`config.mk`:
```
export PLATFORM = ihp-sg13g2
export DESIGN_NAME = simon_btn_encoder
export DESIGN_NICKNAME = d
export VERILOG_FILES = /design/src/rtl/simon_btn_encoder.sv
export SDC_FILE = /design/constraint.sdc
export NUM_CORES = 1
export LEC_CHECK = 0
export BUFFER_PORTS_ARGS = -buffer_cell sg13g2_buf_2
export CAP_MARGIN = 20
export CORE_UTILIZATION = 50
export CTS_CLUSTER_SIZE = 8
export DETAILED_ROUTE_END_ITERATION = 16
export PLACE_DENSITY = 0.71
export SYNTH_ARGS = -nofsm -noshare
export SYNTH_HDL_FRONTEND = slang
export SYNTH_SLANG_ARGS = --single-unit
```
`constraint.sdc`:
```
create_clock -name clk_tick -period 1.1 [get_ports clk_tick]
set_input_delay 0.055 -clock clk_tick [delete_from_list [all_inputs] [get_ports clk_tick]]
set_output_delay 0.055 -clock clk_tick [all_outputs]
set_load 0.01 [all_outputs]
```
`src/rtl/simon_btn_encoder.sv`:
```
// ============================================================================
// simon_btn_encoder: synchronise, debounce and encode four push-buttons into
// a single-cycle btn_valid/btn_val stream for the Simon game FSM.
// Revision: 1.0
// ============================================================================
`default_nettype none

module simon_btn_encoder #(
    parameter int DB_CNT = 8,
    parameter int CNT_W  = 8
) (
    input  logic       clk_tick,
    input  logic       reset_n,
    input  logic [3:0] btn_raw,
    input  logic       enable,
    output logic       btn_valid,
    output logic [1:0] btn_val,
    output logic       multi_press,
    output logic [3:0] db_btn,
    output logic [1:0] state
);

    typedef enum logic [1:0] {
        S_IDLE  = 2'd0,
        S_HOLD  = 2'd1,
        S_MULTI = 2'd2
    } state_t;

    localparam logic [CNT_W-1:0] C_LAST = CNT_W'(DB_CNT - 1);

    logic [3:0]       sync1_q, sync2_q;
    logic [3:0]       db_q, db_d;
    logic [CNT_W-1:0] cnt_q [4];
    logic [CNT_W-1:0] cnt_d [4];
    state_t           state_q;
    logic             btn_valid_q;
    logic [1:0]       btn_val_q;
    logic             multi_q;
    logic [1:0]       btn_idx;

    // A bit only flips after DB_CNT consecutive cycles disagreeing with it.
    always_comb begin
        db_d = db_q;
        for (int i = 0; i < 4; i++) begin
            cnt_d[i] = '0;
            if (sync2_q[i] != db_q[i]) begin
                if (cnt_q[i] == C_LAST) begin
                    db_d[i] = sync2_q[i];
                end else begin
                    cnt_d[i] = cnt_q[i] + CNT_W'(1);
                end
            end
        end
    end

    always_comb begin
        btn_idx = 2'd0;
        for (int i = 0; i < 4; i++) begin
            if (db_q[i]) begin
                btn_idx = 2'(i);
            end
        end
    end

    always_ff @(posedge clk_tick or negedge reset_n) begin
        if (!reset_n) begin
            sync1_q <= '0;
            sync2_q <= '0;
            db_q    <= '0;
            for (int i = 0; i < 4; i++) begin
                cnt_q[i] <= '0;
            end
        end else begin
            sync1_q <= btn_raw;
            sync2_q <= sync1_q;
            db_q    <= db_d;
            for (int i = 0; i < 4; i++) begin
                cnt_q[i] <= cnt_d[i];
            end
        end
    end

    always_ff @(posedge clk_tick or negedge reset_n) begin
        if (!reset_n) begin
            state_q     <= S_IDLE;
            btn_valid_q <= 1'b0;
            btn_val_q   <= 2'd0;
            multi_q     <= 1'b0;
        end else begin
            btn_valid_q <= 1'b0;
            case (state_q)
                S_IDLE: begin
                    if (db_q != 4'b0000) begin
                        if ($onehot(db_q)) begin
                            state_q <= S_HOLD;
                            if (enable) begin
                                btn_valid_q <= 1'b1;
                                btn_val_q   <= btn_idx;
                            end
                        end else begin
                            state_q <= S_MULTI;
                            multi_q <= 1'b1;
                        end
                    end
                end
                S_HOLD: begin
                    if (db_q == 4'b0000) begin
                        state_q <= S_IDLE;
                    end
                end
                S_MULTI: begin
                    if (db_q == 4'b0000) begin
                        state_q <= S_IDLE;
                        multi_q <= 1'b0;
                    end
                end
                default: begin
                    state_q <= S_IDLE;
                    multi_q <= 1'b0;
                end
            endcase
        end
    end

    assign btn_valid   = btn_valid_q;
    assign btn_val     = btn_val_q;
    assign multi_press = multi_q;
    assign db_btn      = db_q;
    assign state       = state_q;

endmodule

`default_nettype wire

```
==> implementation parameters, run 1 <==
Parameter                              Value

Pwr
  Worst supply voltage drop on vdd ... 7542 uV
  Total power per unit cell area ... 1059 nW/um2
  Total power consumption of the routed design ... 4.636 mW
  Leakage dissipation ... 220.2 nW

Detailed routing
  Detailed Routing Iterations Pass 1 ... 4
  Iteration-0 DRC count of the detailed router ... 52
  Metal2 wire length ... 2672 um
  Remaining number of nets flagged by the antenna check after routing ... 0
  DR vias/cell ... 5.630
  DR DRC count ... 0
  Highest routed layer ... Metal4
  Wire length on Metal4 ... 18 um
  Vias post-DR ... 1,340
  Sum of Metal3 wire segment lengths after detailed routing ... 2123 um
  Detailed Route WL ... 4814 um
  WL per Instance ... 20.23 um

Yosys
  Post-synthesis instance area ... 3903 um2
  Number of synthesized register bits ... 50
  Count of unique library cells instantiated by Yosys ... 24
  Cell types with the highest counts after synthesis ... dfrbpq_1 (50), nor2_1 (34), xor2_1 (21)
  Number of instances in the synthesized netlist ... 190
  Synthesis warning total ... 1
  Area fraction of the dominant cell type after synthesis ... 62.76%
  Largest cells by area after synthesis ... dfrbpq_1 (63%), xor2_1 (7.8%), nor2_1 (6.3%)
  Avg Inst Size Synth ... 20.54 um2
  Sequential share of the synthesized area ... 62.76%
  Cell with the most instances after synthesis ... dfrbpq_1
  Number of nets in the synthesized netlist ... 197
  Primary FF master, synth ... dfrbpq_1
  Cell taking the most area after synthesis ... dfrbpq_1

Critical path
  Startpoint of the worst setup timing path ... db_btn[0]
  Maximum fanout count along the critical path ... 6
  Reg-to-reg startpoint ... db_btn[0]
  Worst setup path endpoint ... btn_val[1]
  Ordered list of cells on the worst path ... xor2_1 -> and2_2 -> o21ai_1 -> mux2_1
  Worst reg2reg setup slack ... 170 ps
  Endpoint arrival time on the critical path ... 1050 ps
  Worst path slowest cell ... dfrbpq_1
  Required @ worst endpoint ... 1220 ps
  Critical path's largest stage delay ... 230 ps
  Worst-case reg-to-reg path depth ... 4
  Nature of the critical path endpoint ... flip-flop
  Kind of start point of the critical path ... flip-flop
  Worst R2R End ... btn_val[1]
  Critical path class ... reg -> reg

Global routing
  Vias in the first global route ... 1,471
  Global-route usage over all layers ... 4.807%
  Largest net degree at the start of global routing ... 9
  Number of antenna violations at the first check in global routing ... 0
  Wire length of the first global-routing pass ... 8280 um
  Grt total ovfl ... 0

Placed design
  Placed cell count ... 219
  Area after DPL ... 4148 um2
  GP Congestion ... 0.4963
  Placed wire-length estimate after detailed placement ... 3502 um
  Number of I/O port buffers ... 16
  Worst Setup Slack post-DPL ... 177.4 ps

Min path
  Worst hold-check path type ... in -> async

Die
  Number of tap cells added at floorplan ... 0
  Die X ... 123.4 um
  I/O pin total ... 17
  Chip height ... 123.4 um
  Initial cell density of the core ... 51.10%
  Cell row count ... 23
  Overall die area ... 15,220 um2
  Core area ... 7637 um2

Layout
  Layout cell share with drive strength beyond 1 ... 14.29%
  Post-layout instance area ... 4376 um2
  Final antenna diode count ... 0
  Area delta synth->final ... 12.13%
  Net count reported at finish ... 241
  Final instance count without filler cells ... 238
  Filler cells ... 432
  Fin util ... 57.31%

Timing
  Clock skew ... 3.064 ps
  Relative slew margins ... 87.08%
  Unrepaired setup endpoints after global routing ... false
  Fin crit period ... 927.0 ps
  Worst setup margin ... 173.0 ps
  Setup Total Neg Slack ... 0 ps
  Max Clk Rate ... 1.079 GHz
  Final count of hold timing violations ... 0
  Share of the clock period used by the worst path after layout ... 84.27%
  Count of pins over their slew limit ... 0
  Setup Viol. Count Final ... 0
  Number of max-fanout violations in the final report ... 0
  Transition at the pin with the smallest max-transition slack ... 323.9 ps
  Worst hold slack ... 59.91 ps

CTS
  Post-CTS setup buffer count ... 0
  Total clock buffers created by CTS ... 9
  Number of resized instances in the post-cts repair step ... 0
  Clock latency on the worst-skew pair ... 230 ps
  Clock transition at the registers of the reported paths ... 50 ps
  H-tree lvl count ... 3
  TritonCTS sink count ... 50
  Cts hold-fix bufs ... 4
  Master cell of the clock root buffer ... buf_4
  CTS tree ... done
  CTS max path bufs ... 2

Job
  Max_cap viols ... 0

Run status
  Status ... finished, final reports clean
[report_power, final]
part	internal [mW]	switching (mW)
clock	0.318	0.389
combinational	0.437	0.434
sequential	2.88	0.182
[state kept, by name, summed over array words and instances (netlist names)]
register	cells
sync1_q	4
btn_valid	1
btn_val	2
db_btn	4
cnt_q	32
state	2
sync2_q	4
multi_press	1
[cell type report]
class	instances	area, um2	area share, %
clock buffers	9	130.6	2.985
clock inverters	6	32.66	0.7463
inverters	5	27.22	0.6219
multi-input cells	135	1426	32.59
flip-flops and latches	50	2449	55.97
repair buffers	33	310.3	7.090
[routing by layer]
metal | vias up | track usage (%)
Metal1 | 769 | -
Metal3 | 6 | 7.438
Metal2 | 565 | 12.44
Metal4 | 0 | 0
Metal5 | - | 0
[worst min-delay path by stage]
stage | endpoint | slack, ps | depth (start not counted)
floorplan | sync1_q[0] | 90 | 0
global placement | sync1_q[1] | 150 | 1
detailed placement | sync1_q[1] | 150 | 1
CTS | cnt_q[4] | 60 | 1
global route | cnt_q[29] | 50 | 1
finish | cnt_q[4] | 60 | 1
[kinds of logic (layout without fill, tap and decap cells)]
logic type	after synthesis	count (layout)	synth area share [%]
flip-flops	50	50	62.76
multiplexers	6	6	2.836
AND/OR/NAND/NOR	87	87	19.29
AO/OA/AOI/OAI	13	13	3.626
XOR/XNOR	29	29	10.79
buffers and inverters	5	53	0.6974
[worst max-delay path, delay by kind of cell (launching register included)]
kind                      cells  cell delay (ps)
DFF                           1              230
AOI/OAI and AO/OA             1              170
xor gates and xnor gates      1              110
and+or+nand+nor               1              100
muxes                         1              200
[placed cells by master (no fill, tap or decap), types with 5 or more instances in the layout]
master	n
buf_1	10
nor2_1	34
dfrbpq_1	50
buf_4	9
buf_2	19
mux2_1	5
xnor2_1	8
inv_1	11
a21oi_1	5
nand2_1	14
xor2_1	21
nand3_1	8
nor3_1	5
No activity file was read; power rests on OpenSTA's default activity.
==> run 2: changes to the inputs <==
==> constraint.sdc (replaced) <==
create_clock -name clk_tick -period 0.94 [get_ports clk_tick]
set_input_delay 0.047 -clock clk_tick [delete_from_list [all_inputs] [get_ports clk_tick]]
set_output_delay 0.047 -clock clk_tick [all_outputs]
set_load 0.01 [all_outputs]
==> run 2 against run 1 <==
Compared with the run above: combinational power up 36%; non-clock buffer count up 10; final area up 2.4%; clock skew about the same; routed wire length up 3.5%; power up 20%; via count up 5.8%; clock-buffer cell count unchanged; global-route usage up 0.053 points; core utilization up 1.4 points; critical endpoint is now btn_val[0].
==> implementation parameters, run 2 (synthesis results as in run 1) <==
Parameter                              Value

Die
  Initial cell density of the core ... 51.10% (unchanged)
  I/O pin total ... 17 (unchanged)
  Die X ... 123.4 um (unchanged)
  Cell row count ... 23 (unchanged)
  Core area ... 7637 um2 (unchanged)
  Number of tap cells added at floorplan ... 0 (unchanged)
  Chip height ... 123.4 um (unchanged)
  Overall die area ... 15,220 um2 (unchanged)

Min path
  Worst hold-check path type ... in -> async

Timing
  Count of pins over their slew limit ... 0 (unchanged)
  Share of the clock period used by the worst path after layout ... 94.71% (+10 points)
  Setup Total Neg Slack ... 0 ps (unchanged)
  Setup Viol. Count Final ... 0 (unchanged)
  Fin crit period ... 890.2 ps (-36.70 ps)
  Unrepaired setup endpoints after global routing ... false
  Transition at the pin with the smallest max-transition slack ... 221.8 ps (-102.1 ps)
  Max Clk Rate ... 1.123 GHz (+4.1%)
  Clock skew ... 2.795 ps (-0.2695 ps)
  Final count of hold timing violations ... 0 (unchanged)
  Worst setup margin ... 49.75 ps (-123.3 ps)
  Relative slew margins ... 91.15% (+4.1 points)
  Number of max-fanout violations in the final report ... 0 (unchanged)

Global routing
  Number of antenna violations at the first check in global routing ... 0 (unchanged)
  Global-route usage over all layers ... 4.860% (+0.053 points)
  Largest net degree at the start of global routing ... 9 (unchanged)
  Wire length of the first global-routing pass ... 8481 um (+2.4%)
  Grt total ovfl ... 0 (unchanged)
  Vias in the first global route ... 1,468 (-0.20%)

CTS
  CTS tree ... done
  TritonCTS sink count ... 50 (unchanged)
  H-tree lvl count ... 3 (unchanged)
  Total clock buffers created by CTS ... 9 (unchanged)
  Clock transition at the registers of the reported paths ... 50 ps (about the same)
  Clock latency on the worst-skew pair ... 230 ps (about the same)
  CTS max path bufs ... 2 (unchanged)
  Master cell of the clock root buffer ... buf_4

Layout
  Layout cell share with drive strength beyond 1 ... 16.53% (+2.2 points)
  Biggest register ... cnt_q
  Area delta synth->final ... 14.83%
  Commonest cells after routing, fill and taps aside ... dfrbpq_1 (49), nor2_1 (34), buf_2 (23)
  Fin util ... 58.68% (+1.4 points)
  Final antenna diode count ... 0 (unchanged)
  Number of flip-flops under the largest register name ... 32 (unchanged)
  Net count reported at finish ... 251 (+4.1%)
  Most frequent standard cell in the layout excluding fill and tap cells ... dfrbpq_1

Critical path
  Kind of start point of the critical path ... flip-flop
  Maximum fanout count along the critical path ... 5 (-1)
  Endpoint arrival time on the critical path ... 1010 ps (-40 ps)
  Nature of the critical path endpoint ... flip-flop
  Required @ worst endpoint ... 1060 ps (-160 ps)
  Critical path class ... reg -> reg
  Critical path's largest stage delay ... 210 ps (-20 ps)
  Worst path slowest cell ... dfrbpq_2
  Ordered list of cells on the worst path ... xor2_1 -> and2_2 -> o21ai_1 -> mux2_1

Pwr
  Worst supply voltage drop on vdd ... 19,820 uV (+160%)
  Total power per unit cell area ... 1237 nW/um2 (+17%)
  Leakage dissipation ... 217.8 nW (-1.1%)

Detailed routing
  Metal2 wire length ... 2738 um (+2.5%)
  WL per Instance ... 20.10 um (-0.64%)
  DR DRC count ... 0 (unchanged)
  Wire length on Metal4 ... 106 um (+490%)
  Detailed Routing Iterations Pass 1 ... 4 (unchanged)
  DR vias/cell ... 5.718 (+1.6%)
  Iteration-0 DRC count of the detailed router ... 145 (+180%)
  Detailed Route WL ... 4984 um (+3.5%)
  Sum of Metal3 wire segment lengths after detailed routing ... 2139 um (+0.75%)
  Remaining number of nets flagged by the antenna check after routing ... 0 (unchanged)
  Vias post-DR ... 1,418 (+5.8%)

Placed design
  Worst Setup Slack post-DPL ... 35.45 ps (-142.0 ps)
  Placed wire-length estimate after detailed placement ... 3661 um (+4.5%)
  Number of I/O port buffers ... 16 (unchanged)
  GP Congestion ... 0.5036 (+1.5%)

Job
  Max_cap viols ... 0 (unchanged)

Run status
  Status ... finished, final reports clean
## run 2: power breakdown
part           switching [mW]  internal, mW  total (mW)
Sequential              0.159          3.37        3.53
Combinational           0.598         0.595        1.19
Clock                   0.453         0.372       0.825
Total                    1.21          4.33        5.54
## run 2: per-layer routing
layer / GRT usage [%] / part of all wire (%) / up-vias
Metal1: - / - / 791
Metal2: 12.68 / 55 / 607
Metal3: 7.369 / 43 / 20
Metal4: 0.09236 / 2.1 / 0
Metal5: 0 / 0 / -
## run 2: layout make-up
cell class,count,area [um2]
fillers,414,3155
repair buffers,43,413.7
flip-flops and latches,50,2451
inverters,5,27.22
multi-input cells,135,1426
clock buffers,9,130.6
clock inverters,6,32.66
## run 2: worst max-delay path: cells and delay by family, from the launching register on
kind | cells | cell delay [ps]
AO/OA/AOI/OAI | 1 | 170
multiplexers | 1 | 200
flip-flops | 1 | 210
AND/OR/NAND/NOR | 1 | 100
XOR/XNOR | 1 | 110
## run 2: per-stage QoR
stage	cell area (um2)	hold slack [ps]	power [mW]	std cells
finish	4482	69.03	5.545	248
global route	4482	56.63	5.844	248
CTS	4471	63.41	5.591	247
detailed placement	4242	138.3	4.750	228
global placement	4242	138.3	4.717	228
floorplan	3903	79.23	4.290	190
## run 2: what timing repair did
item,in CTS,in global routing
endpoints found under the hold margin,4,0
setup buffers,0,1
setup endpoints to repair,0,3
gates resized for setup,0,2
hold buffers,4,0
## run 2: worst paths after layout
kind,from,slack [ps],cells past startpoint,to
max in group asynchronous,reset_n,590,3,cnt_q[22]
min in group clk_tick,enable,160,6,btn_valid
min,reset_n,70,1,cnt_q[1]
min reg2reg,sync1_q[2],190,0,sync2_q[2]
max reg2reg,db_btn[1],50,4,btn_val[0]
max,db_btn[1],50,4,btn_val[0]
